## src/rtl/pipe_pkg.sv

```systemverilog
// Shared definitions for the fetch/decode pipeline registers.
//   pipe_state_e : occupancy state of a skid-buffered stage register
//   *_DEF        : default instruction / next-PC widths and bubble value
//   PERF_CNT_W   : width of the optional performance counters
//   sat_inc()    : saturating increment for those counters
package pipe_pkg;

    typedef enum logic [1:0] {
        EMPTY = 2'd0,
        FULL  = 2'd1,
        SKID  = 2'd2
    } pipe_state_e;

    localparam int unsigned INST_W_DEF   = 32;
    localparam int unsigned PC_W_DEF     = 10;
    localparam logic [31:0] NOP_INST_DEF = 32'h0000_0000;
    localparam int unsigned PERF_CNT_W   = 16;

    function automatic logic [PERF_CNT_W-1:0] sat_inc(input logic [PERF_CNT_W-1:0] v);
        return (&v) ? v : v + 1'b1;
    endfunction

endpackage

```

## src/rtl/pipe_entry_reg.sv

```systemverilog
// One pipeline entry {valid, inst, npc} with load and clear.
// A cleared (or reset) entry holds the bubble pattern: valid=0, inst=NOP_INST, npc=0,
// so downstream logic can drive its outputs straight from the register.
// Ports:
//   clk, reset (sync, active-low)
//   clear            : empty the entry (wins over load)
//   load             : capture load_inst/load_npc and mark valid
//   load_inst, load_npc
//   valid, inst, npc : registered contents
module pipe_entry_reg
    import pipe_pkg::*;
#(
    parameter int unsigned       INST_W   = INST_W_DEF,
    parameter int unsigned       PC_W     = PC_W_DEF,
    parameter logic [INST_W-1:0] NOP_INST = INST_W'(NOP_INST_DEF)
) (
    input  logic              clk,
    input  logic              reset,
    input  logic              clear,
    input  logic              load,
    input  logic [INST_W-1:0] load_inst,
    input  logic [PC_W-1:0]   load_npc,
    output logic              valid,
    output logic [INST_W-1:0] inst,
    output logic [PC_W-1:0]   npc
);

    always_ff @(posedge clk) begin
        if (!reset || clear) begin
            valid <= 1'b0;
            inst  <= NOP_INST;
            npc   <= '0;
        end else if (load) begin
            valid <= 1'b1;
            inst  <= load_inst;
            npc   <= load_npc;
        end
    end

endmodule

```

## src/rtl/if_id_pipe_skid.sv

```systemverilog
// IF/ID pipeline register with a 2-entry skid buffer and flush.
// Carries {instruction, next-PC} from fetch to decode over valid/ready. in_ready comes
// directly from the skid entry's valid flop, so a decode stall never reaches fetch
// combinationally. Outputs come only from the main entry; a bubble reads as NOP_INST/0.
// Ports:
//   clk, reset (sync, active-low)
//   in_valid, in_ready, inst_in, npc_in     : fetch side
//   out_valid, out_ready, inst_out, npc_out : decode side
//   flush                                    : drop held and incoming entries
// Optional (define IF_ID_PERF_CNT_EN):
//   stall_cnt : cycles with out_valid & !out_ready, saturating
//   flush_cnt : cycles with flush asserted, saturating
module if_id_pipe_skid
    import pipe_pkg::*;
#(
    parameter int unsigned       INST_W   = INST_W_DEF,
    parameter int unsigned       PC_W     = PC_W_DEF,
    parameter logic [INST_W-1:0] NOP_INST = INST_W'(NOP_INST_DEF)
) (
    input  logic                  clk,
    input  logic                  reset,
    input  logic                  in_valid,
    output logic                  in_ready,
    input  logic [INST_W-1:0]     inst_in,
    input  logic [PC_W-1:0]       npc_in,
    output logic                  out_valid,
    input  logic                  out_ready,
    output logic [INST_W-1:0]     inst_out,
    output logic [PC_W-1:0]       npc_out,
    input  logic                  flush
`ifdef IF_ID_PERF_CNT_EN
    ,
    output logic [PERF_CNT_W-1:0] stall_cnt,
    output logic [PERF_CNT_W-1:0] flush_cnt
`endif
);

    pipe_state_e state_q, state_d;

    logic              main_load, main_clear, main_from_skid;
    logic              skid_load, skid_clear;
    logic              main_valid, skid_valid;
    logic [INST_W-1:0] main_inst, skid_inst, main_load_inst;
    logic [PC_W-1:0]   main_npc, skid_npc, main_load_npc;
    logic              in_xfer, out_xfer;

    // The skid entry is occupied exactly in SKID, the only state refusing input.
    assign in_ready = ~skid_valid;
    assign in_xfer  = in_valid & in_ready;
    assign out_xfer = main_valid & out_ready;

    always_ff @(posedge clk) begin
        if (!reset) begin
            state_q <= EMPTY;
        end else begin
            state_q <= state_d;
        end
    end

    always_comb begin
        state_d        = state_q;
        main_load      = 1'b0;
        main_clear     = 1'b0;
        main_from_skid = 1'b0;
        skid_load      = 1'b0;
        skid_clear     = 1'b0;
        if (flush) begin
            // Same-cycle input is swallowed; a same-cycle output transfer already happened.
            state_d    = EMPTY;
            main_clear = 1'b1;
            skid_clear = 1'b1;
        end else begin
            unique case (state_q)
                EMPTY: begin
                    if (in_xfer) begin
                        state_d   = FULL;
                        main_load = 1'b1;
                    end
                end
                FULL: begin
                    if (in_xfer && out_xfer) begin
                        main_load = 1'b1;
                    end else if (out_xfer) begin
                        state_d    = EMPTY;
                        main_clear = 1'b1;
                    end else if (in_xfer) begin
                        state_d   = SKID;
                        skid_load = 1'b1;
                    end
                end
                SKID: begin
                    if (out_ready) begin
                        state_d        = FULL;
                        main_load      = 1'b1;
                        main_from_skid = 1'b1;
                        skid_clear     = 1'b1;
                    end
                end
                default: begin
                    state_d    = EMPTY;
                    main_clear = 1'b1;
                    skid_clear = 1'b1;
                end
            endcase
        end
    end

    assign main_load_inst = main_from_skid ? skid_inst : inst_in;
    assign main_load_npc  = main_from_skid ? skid_npc  : npc_in;

    pipe_entry_reg #(
        .INST_W   (INST_W),
        .PC_W     (PC_W),
        .NOP_INST (NOP_INST)
    ) u_main (
        .clk       (clk),
        .reset     (reset),
        .clear     (main_clear),
        .load      (main_load),
        .load_inst (main_load_inst),
        .load_npc  (main_load_npc),
        .valid     (main_valid),
        .inst      (main_inst),
        .npc       (main_npc)
    );

    pipe_entry_reg #(
        .INST_W   (INST_W),
        .PC_W     (PC_W),
        .NOP_INST (NOP_INST)
    ) u_skid (
        .clk       (clk),
        .reset     (reset),
        .clear     (skid_clear),
        .load      (skid_load),
        .load_inst (inst_in),
        .load_npc  (npc_in),
        .valid     (skid_valid),
        .inst      (skid_inst),
        .npc       (skid_npc)
    );

    assign out_valid = main_valid;
    assign inst_out  = main_inst;
    assign npc_out   = main_npc;

`ifdef IF_ID_PERF_CNT_EN
    logic [PERF_CNT_W-1:0] stall_cnt_q, flush_cnt_q;

    always_ff @(posedge clk) begin
        if (!reset) begin
            stall_cnt_q <= '0;
            flush_cnt_q <= '0;
        end else begin
            if (main_valid && !out_ready) begin
                stall_cnt_q <= sat_inc(stall_cnt_q);
            end
            if (flush) begin
                flush_cnt_q <= sat_inc(flush_cnt_q);
            end
        end
    end

    assign stall_cnt = stall_cnt_q;
    assign flush_cnt = flush_cnt_q;
`else
    // Counters not built.
`endif

endmodule

```

## config.mk

```make
export PLATFORM = ihp-sg13g2
export DESIGN_NAME = if_id_pipe_skid
export DESIGN_NICKNAME = d
export VERILOG_FILES = /design/src/rtl/pipe_pkg.sv /design/src/rtl/pipe_entry_reg.sv /design/src/rtl/if_id_pipe_skid.sv
export SDC_FILE = /design/constraint.sdc
export NUM_CORES = 1
export LEC_CHECK = 0
export CAP_MARGIN = 20
export CORE_UTILIZATION = 55
export DETAILED_ROUTE_END_ITERATION = 16
export DONT_BUFFER_PORTS = 1
export PLACE_DENSITY = 0.75
export SYNTH_ARGS = -nofsm -noshare
export SYNTH_HDL_FRONTEND = slang
export SYNTH_SLANG_ARGS = --single-unit
export TNS_END_PERCENT = 20
```

## constraint.sdc

```tcl
create_clock -name clk -period 3.2 [get_ports clk]
set_clock_uncertainty 0.1 [all_clocks]
set_input_delay 0.16 -clock clk [delete_from_list [all_inputs] [get_ports clk]]
set_output_delay 0.16 -clock clk [all_outputs]
set_load 0.005 [all_outputs]
```

# Word-level counts from Yosys, hierarchy flattened
# Index checks and enable logic that the tools add are counted.
[op_classes]
add_sub_neg = 0
multipliers = 0
n_div = 0
n_lt_le_gt_ge = 0
eq_ne = 6
shift = 0
mux = 25
n_bitwise = 4
reduce_logical = 9
[op_table]
columns = ["cell", "n"]
rows = [
  ["2-to-1 mux 32 bit", 1],
  ["2-to-1 mux 1 bit", 14],
  ["2-to-1 mux 10 bit", 1],
  ["2-to-1 mux 2 bit", 5],
  ["inequality test 2 bit, second input constant", 3],
  ["one-hot mux 2 bit (3 select lines)", 1],
  ["OR reduction 2 bit", 3],
  ["one-hot mux 1 bit (2 select lines)", 2],
  ["AND reduction 4 bit", 1],
  ["inequality test 3 bit, second input constant", 1],
  ["one-hot mux 1 bit (3 select lines)", 1],
  ["bitwise AND 1 bit", 2],
  ["== test 2 x 1 -> 1 bit, second input constant", 1],
  ["== test 2 bit, second input constant", 1],
  ["logical NOT 2 bit", 1],
  ["logical OR 1 bit", 2],
  ["inverter 1 bit", 2],
  ["logical AND 1 bit", 1],
  ["logical NOT 1 bit", 1],
]
[totals]
reg_bits = 88
latch_bits = 0
ram_bits = 0
romBits = 0
inputBits = 47
out_inout_bits = 44
wordCells = 51
n_memories = 0

# Depth between registers and ports, before layout
# Gate-level depths: netlist of the first run.
[depth]
ltp_word = 7
ltp_mapped = 6
depth_no_buf = 4

# Cells and area by module
# A second synthesis of the first run with hierarchy kept.
[unflattened]
cells_unflattened = 453
hier_area_um2 = 8789.0
[by_module_without_submodules]
columns = ["mod", "n_inst", "cells_each", "area_per_inst_um2"]
rows = [
  ["pipe_entry_reg", 2, 187, 3763.1],
  ["if_id_pipe_skid", 1, 79, 1262.8],
]

# Worst setup path before layout of the first run
# Ideal clock, no wire load.
[synth_path]
path_kind = "in2reg"
startpoint = "input port in_valid"
endpoint = "register u_main.inst[10]"
setup_time_ps = 136
arrival_time_ps = 813
required_ps = 2964
slack_ps = 2151
path_stages = 6
path_cell_list = "nor2b_2 -> o21ai_1 -> a21o_1 -> buf_8 -> buf_16 -> nor4_2"
[synth_via]
elab_chain_len = 6
word_cells_on_any_way = 10
[synth_rtl]
columns = ["element", "line", "rtl"]
rows = [
  ["from (decl)", "if_id_pipe_skid.sv:22", "input logic in_valid,"],
  ["bitwise AND 1 bit (*)", "if_id_pipe_skid.sv:49", "assign in_xfer = in_valid & in_ready;"],
  ["logical AND 1 bit", "if_id_pipe_skid.sv:81", "if (in_xfer && out_xfer) begin"],
  ["2-to-1 mux 1 bit", "if_id_pipe_skid.sv:81", ""],
  ["one-hot mux 1 bit (2 select lines)", "if_id_pipe_skid.sv:73", "unique case (state_q)"],
  ["2-to-1 mux 1 bit", "if_id_pipe_skid.sv:67", "if (flush) begin"],
  ["logical OR 1 bit", "pipe_entry_reg.sv:29", "if (!reset || clear) begin"],
  ["to (signal assigned)", "pipe_entry_reg.sv:35", "inst <= load_inst;"],
  ["to (decl)", "pipe_entry_reg.sv:24", "output logic [INST_W-1:0] inst,"],
]
# Mark *: on every way between the ends. The rest lies on a longest branch, timed or not.
# A chain may end at the register's enable or synchronous reset.

# Worst setup path after layout of the first run
[layout_path]
startpoint = "input port in_valid"
endpoint = "register u_skid.npc[2]"
[layout_via]
elab_chain_len = 6
word_cells_on_any_way = 7
[layout_rtl]
columns = ["element", "line", "rtl"]
rows = [
  ["bitwise AND 1 bit (*)", "if_id_pipe_skid.sv:49", ""],
  ["2-to-1 mux 1 bit", "if_id_pipe_skid.sv:86", "end else if (in_xfer) begin"],
  ["2-to-1 mux 1 bit", "if_id_pipe_skid.sv:83", "end else if (out_xfer) begin"],
  ["2-to-1 mux 1 bit (*)", "if_id_pipe_skid.sv:81", ""],
  ["2-to-1 mux 1 bit (*)", "if_id_pipe_skid.sv:73", ""],
  ["2-to-1 mux 1 bit (*)", "if_id_pipe_skid.sv:67", ""],
  ["to (signal assigned)", "pipe_entry_reg.sv:36", "npc <= load_npc;"],
  ["to (decl)", "pipe_entry_reg.sv:25", "output logic [PC_W-1:0] npc"],
]
# Marked as above.

==> impl_metrics.yaml, run 1 <==
run_status:
  outcome: "finished, violations left"
  violations: "max-fanout violations"
finish:
  layout.cells.non_filler: 633
  area.sequential_um2: 4310
  post_layout_utilization_of_the_core_pct: 67.1
  antenna_cells: 0
  area_of_combinational_cells_with_multiple_inputs_um2: 3460
  final_cell_mix: "sg13g2_dfrbpq_1, sg13g2_tiehi, sg13g2_nand2_1, sg13g2_buf_1, sg13g2_nor2_1"
  drive_gt1_share_pct: 9.64
  final_net_count: 674
  fillerInstances: 693
  area_growth_syn_to_layout_pct: 17.8
drt:
  vias: 3986
  antenna_violating_nets_post_route: 0
  wirelength_mm: 17.3
  via_per_inst: 6.30
  firstDrtPassIters: 4
  average_routed_wire_per_standard_cell_um: 27.3
  drt_iter0_markers: 282
  detail_route.drc_violations: 0
sta:
  worst_hold_slack_ns: 0.0319
  max_clock_freq_ghz: 0.587
  timing.setup.tns_ns: 0
  pins_over_their_fanout_limit: 1
  rsz_0062_raised_after_global_routing: "no"
  hold_viol_final: 0
  max-slew-margin-rel_pct: 89.9
  final-max-slew-violation-count: 0
  finalCritPeriodShare_pct: 53.2
  timing_worst_slew_pin_value_ns: 0.253
  timing.final.crit_period_ns: 1.70
  report.final.setup_viol: 0
die:
  pin_count: 91
  floorplan.initialDensity_pct: 57.0
  die_width_um: 160
  placementRows: 32
  placeableCoreArea_um2: 15000
  die_h_um: 160
  floorplan.tapcells: 0
  design.die.area_um2: 25500
synth:
  postSynthCellCount: 466
  synthSimpleGateAreaFrac_pct: 27.9
  synth_cell_type_count: 27
  ys_seq_area_share_pct: 50.5
  synth_largest_area_cell: "sg13g2_dfrbpq_1"
  fraction_of_synthesized_cell_area_taken_by_the_top_area_cell_type_pct: 50.5
  total_number_of_yosys_warnings: 1
  synthMuxAreaShare_pct: 0
  syn_area_um2: 8530
  xor_and_xnor_area_share_after_synthesis_pct: 0.170
  avgSynthCellArea_um2: 18.3
  combinational_family_with_the_most_area_after_synthesis: "simple AND/OR/NAND/NOR gates"
  synth_compound_area_share_pct: 12.4
  synth.top_cells.by_area: "sg13g2_dfrbpq_1, sg13g2_nor4_2, sg13g2_nand2_1, sg13g2_a221oi_1, sg13g2_a21oi_1"
  synth_seq_cells: 88
pwr:
  switchingPower_w: 0.000392
  pwr-share-seq_pct: 64.7
  p_per_area_nw_per_um2: 235
  irDropWorstVdd_mv: 3.20
  leak_pwr_nw: 363
  p_int_w: 0.00197
  swShare_pct: 16.6
  p_clk_share_pct: 28.2
  logic_gate_share_of_total_power_pct: 7.1
global_route:
  grt_start_max_net_pins: 17
  grt_antenna_before_repair: 0
  track_usage_pct: 9.39
  grt_pass1_vias: 4075
  grt.overflow.total: 0
  grt_pass1_wl_mm: 27.7
worst_setup_path:
  crit_start: "in_valid"
  crit_path_end_kind: "register"
  worstRegToRegCells: 7
  worstPathBufferInverterCount: 4
  startpoint_kind_of_the_worst_setup_timing_path: "input pin"
  internal_reg_to_reg_setup_slack_ns: 1.51
  worstSetupPathType: "in2reg"
  path_max_fanout: 8
  timing.critical_path.to: "u_skid.npc[2]"
  critPathMaxStageDelay_ns: 0.34
  cells_along_the_critical_path: "dlygate4sd3_1, nor2b_2, and4_1, buf_1, buf_1, buf_1, nand2_1, a21oi_1"
  required_ns: 3.30
  slowest_stage: "sg13g2_dlygate4sd3_1"
  crit-reg2reg-launch: "state_q[1]"
  cpMostUsedCell: "sg13g2_buf_1"
  cp.depth: 8
  rr_endpoint: "u_skid.npc[2]"
  critPathTopFamily: "buffers and inverters"
  crit_arrival_ns: 1.80
clock_network:
  cts.sinks: 88
  post-cts-setup-buffer-count: 0
  clock-root-buffer: "sg13g2_buf_4"
  cts_buffer_depth: 2
  tritoncts: "done"
  clock_pin_slew_on_the_worst_setup_and_hold_paths_ns: 0.04
  insertion_delay_ns: 0.33
  tritoncts.num_buffers: 17
  h-tree-depth: 4
placement:
  globalplace.congestion: 0.495
  hpwlAfterDp_mm: 13.2
  port_buffers: 0
  dp.cells: 562
hold_path:
  worstHoldPathType: "in2reg"
flow_run:
  cap_violations: 0
-- cells in the mapped netlist (all sizes together) --
cell	number
a21o	1
a21oi	46
a221oi	42
a22oi	1
and2	3
and4	1
buf	52
dfrbpq	88
inv	2
nand2	89
nand2b	1
nand4	1
nor2	47
nor2b	3
nor3	42
nor4	42
o21ai	1
or2	2
tiehi	1
xnor2	1
-- metal layers --
| metal | global-route usage, % | wire (um) | part of all wire (%) | up-vias |
|---|---|---|---|---|
| Metal5 | 0 | 26 | 0.15 | - |
| Metal4 | 0.0531 | 819 | 4.7 | 2 |
| Metal3 | 13.5 | 7220 | 42 | 131 |
| Metal2 | 25.4 | 9220 | 53 | 1860 |
| Metal1 | - | - | - | 1993 |
-- stage by stage --
step / total power, W / worst slack, ns / instance area, um2
3_5_place_dp: 0.00167 / 1.52 / 8860
3_3_place_gp: 0.00166 / 1.64 / 8860
6_report: 0.00236 / 1.50 / 10000
2_1_floorplan: 0.00165 / 2.15 / 9160
4_1_cts: 0.00237 / 1.50 / 10000
5_1_grt: 0.00243 / 1.37 / 10000
-- flip-flops by register name, indices dropped and copies added (netlist names) --
| signal | cells |
|---|---|
| u_main.npc | 10 |
| u_main.valid | 1 |
| u_skid.inst | 32 |
| u_main.inst | 32 |
| u_skid.npc | 10 |
| u_skid.valid | 1 |
| state_q | 2 |
-- worst min-delay path, delay by kind of cell --
kind / cells / cell delay (ns)
AO/OA/AOI/OAI: 1 / 0.03
AND/OR/NAND/NOR: 3 / 0.23
-- timing repair --
item	in CTS	in global routing
endpoints found under the hold margin	86	0
hold buffers	46	0
resized for setup	0	0
-- power groups by stage --
stage	Sequential, W	Clock (W)	Combinational, W
CTS	0.00153	0.000679	0.000164
finish	0.00153	0.000666	0.000168
detailed placement	0.00154	0	0.000123
global placement	0.00154	0	0.000119
floorplan	0.00154	0	0.000117
global route	0.00153	0.000720	0.000185
-- worst min-delay path by stage --
stage,from,endpoint,slack (ns),depth (start not counted)
final,out_ready,state_q[0],0.03,4
after floorplan,inst_in[5],u_skid.inst[5],0.16,2
after CTS,out_ready,state_q[0],0.01,4
after detailed placement,npc_in[7],u_skid.npc[7],0.17,2
after global routing,out_ready,state_q[0],0.01,4
after global placement,inst_in[6],u_skid.inst[6],0.17,2
-- area by class of cell --
| cell class | instances | share of cell area [%] |
|---|---|---|
| inverters | 2 | 0.108 |
| tie cells | 88 | 6.36 |
| clock inverters | 8 | 0.433 |
| clock buffers | 17 | 3.90 |
| multi-input cells | 323 | 34.4 |
| repair buffers | 107 | 11.9 |
| flip-flops and latches | 88 | 42.9 |
-- cell families (layout without fill, tap and decap cells) --
family,count (synthesis),count (layout)
xor gates and xnor gates,1,1
buffers and inverters,54,134
DFF,88,88
and+or+nand+nor,231,231
other,1,88
AOI/OAI and AO/OA,91,91
(Power assumes the default switching activity.)
==> run 2, diff against run 1 <==
- PLACE_DENSITY: 0.75 -> 0.78
- clock period: 3.2 -> 1.45 ns (I/O delays scaled with it)
==> run 2 against run 1 <==
Against the previous run: the run still ends with max-fanout violations unresolved; via count is 2.1% higher; non-clock buffer count grew 25; sequential power up 120%; core utilization increased by 1.7 points; critical path type is now reg2reg; largest cell class unchanged.
==> impl_metrics.yaml, run 2 (synthesized netlist as in run 1, its figures left out) <==
run_status:
  outcome: "finished, violations left"
  violations: "max-fanout violations"
die:
  die_h_um: 160
  die_width_um: 160
  floorplan.initialDensity_pct: 57.0
  placeableCoreArea_um2: 15000
  floorplan.tapcells: 0
  design.die.area_um2: 25500
  pin_count: 91
  placementRows: 32
worst_setup_path:
  path_max_fanout: 8
  crit_start: "u_skid.valid"
  worstRegToRegCells: 7
  internal_reg_to_reg_setup_slack_ns: 0.13
  crit_arrival_ns: 1.42
  worstSetupPathType: "reg2reg"
  crit_path_end_kind: "register"
  rr_endpoint: "u_main.inst[28]"
  required_ns: 1.55
  crit-reg2reg-launch: "u_skid.valid"
  startpoint_kind_of_the_worst_setup_timing_path: "register"
global_route:
  grt_pass1_wl_mm: 28.4
  grt_antenna_before_repair: 0
  track_usage_pct: 9.69
  grt.overflow.total: 0
  grt_pass1_vias: 4120
  grt_start_max_net_pins: 17
placement:
  hpwlAfterDp_mm: 13.5
  port_buffers: 0
  globalplace.congestion: 0.511
  detailed_place.area_um2: 9060
  detailedPlace.worstSlack_ns: 0.0362
finish:
  reg.largest.list: "u_main.inst: 32 flops, u_skid.inst: 32 flops"
  area_growth_syn_to_layout_pct: 20.7
  drive_gt1_share_pct: 12.3
  antenna_cells: 0
  fillerInstances: 711
  final_net_count: 699
  final_cell_mix: "sg13g2_dfrbpq_1, sg13g2_tiehi, sg13g2_nand2_1, sg13g2_buf_1, sg13g2_dlygate4sd3_1"
  post_layout_utilization_of_the_core_pct: 68.7
  final_design_area_no_fill_um2: 10300
sta:
  timing.setup.tns_ns: 0
  worst_hold_slack_ns: 0.00718
  report.final.setup_viol: 0
  finalWorstSetupSlack_ns: 0.129
  finalCritPeriodShare_pct: 91.1
  timing_worst_slew_pin_value_ns: 0.228
  timing.final.crit_period_ns: 1.32
  final-max-slew-violation-count: 0
  max_clock_freq_ghz: 0.757
  pins_over_their_fanout_limit: 1
  max-slew-margin-rel_pct: 90.9
  hold_viol_final: 0
drt:
  via_per_inst: 6.19
  average_routed_wire_per_standard_cell_um: 27.2
  antenna_violating_nets_post_route: 0
  wl_metal2_mm: 9.88
  detail_route.drc_violations: 0
  wirelength_mm: 17.9
  firstDrtPassIters: 5
  metal4_wirelength_um: 672
  metal3_wirelength_mm: 7.37
  vias: 4070
  drt_iter0_markers: 339
clock_network:
  h-tree-depth: 4
  clock-root-buffer: "sg13g2_buf_4"
  cts.sinks: 88
  insertion_delay_ns: 0.34
  tritoncts.num_buffers: 17
  cts_buffer_depth: 2
  tritoncts: "done"
  clock_pin_slew_on_the_worst_setup_and_hold_paths_ns: 0.04
pwr:
  leak_pwr_nw: 346
  irDropWorstVdd_mv: 9.63
  p_per_area_nw_per_um2: 509
hold_path:
  timing.hold.worst_endpoint: "u_skid.npc[7]"
  worstHoldPathType: "in2reg"
  hold-path-cell-count: 5
  hold_path_startpoint: "flush"
flow_run:
  cap_violations: 0
run 2: cell count changes in the layout (fill, tap and decap cells not counted), sizes merged:
cell / change
buf: +24
dlygate4sd3: +1
run 2: per-layer routing:
layer | GRT usage (%) | share of wire (%)
Metal2 | 26.1 | 55
Metal3 | 14.0 | 41
Metal4 | 0.177 | 3.7
Metal5 | 0 | 0
run 2: how the worst max path moves through the flow:
stage | end | slack, ns | cells past startpoint
after floorplan | u_main.inst[30] | 0.42 | 6
after global placement | u_main.npc[4] | 0.17 | 6
after detailed placement | u_main.inst[30] | 0.04 | 7
after CTS | u_main.inst[30] | 0.04 | 7
after global routing | u_main.inst[22] | -0.002 | 5
final | u_main.inst[28] | 0.13 | 7
run 2: critical path: stages (launching register included):
cell and delay [ns]:
sg13g2_dfrbpq_1 0.18, sg13g2_nor2b_2 0.12, sg13g2_and2_1 0.13, sg13g2_buf_2 0.13, sg13g2_buf_1 0.11, sg13g2_buf_2 0.14
sg13g2_a221oi_1 0.12, sg13g2_nor4_2 0.14
run 2: layout make-up:
cell class | instances | area [um2] | share of cell area (%)
sequential | 88 | 4310 | 41.9
tie | 88 | 639 | 6.20
clock buffer | 17 | 392 | 3.81
multi-input combinational | 323 | 3460 | 33.6
inverter | 2 | 10.9 | 0.106
timing repair buffer | 132 | 1440 | 14.0
clock inverter | 8 | 43.5 | 0.423
run 2: through the flow:
stage                     total power, W  instances
after global placement           0.00368        581
after floorplan                  0.00365        553
final                            0.00524        658
after CTS                        0.00526        654
after global routing             0.00540        658
after detailed placement         0.00369        582
run 2: repair_timing:
action / 4_1_cts / 5_1_grt
hold buffers: 47 / 0
endpoints found under the setup margin: 0 / 8
endpoints found under the hold margin: 86 / 0
setup buffers: 0 / 4
gates resized for setup: 0 / 2
run 2: power breakdown:
group | internal [W] | switching [W] | total, W
Sequential | 0.00334 | 0.0000254 | 0.00337
Clock | 0.000849 | 0.000627 | 0.00148
Combinational | 0.000170 | 0.000226 | 0.000395
Total | 0.00436 | 0.000878 | 0.00524
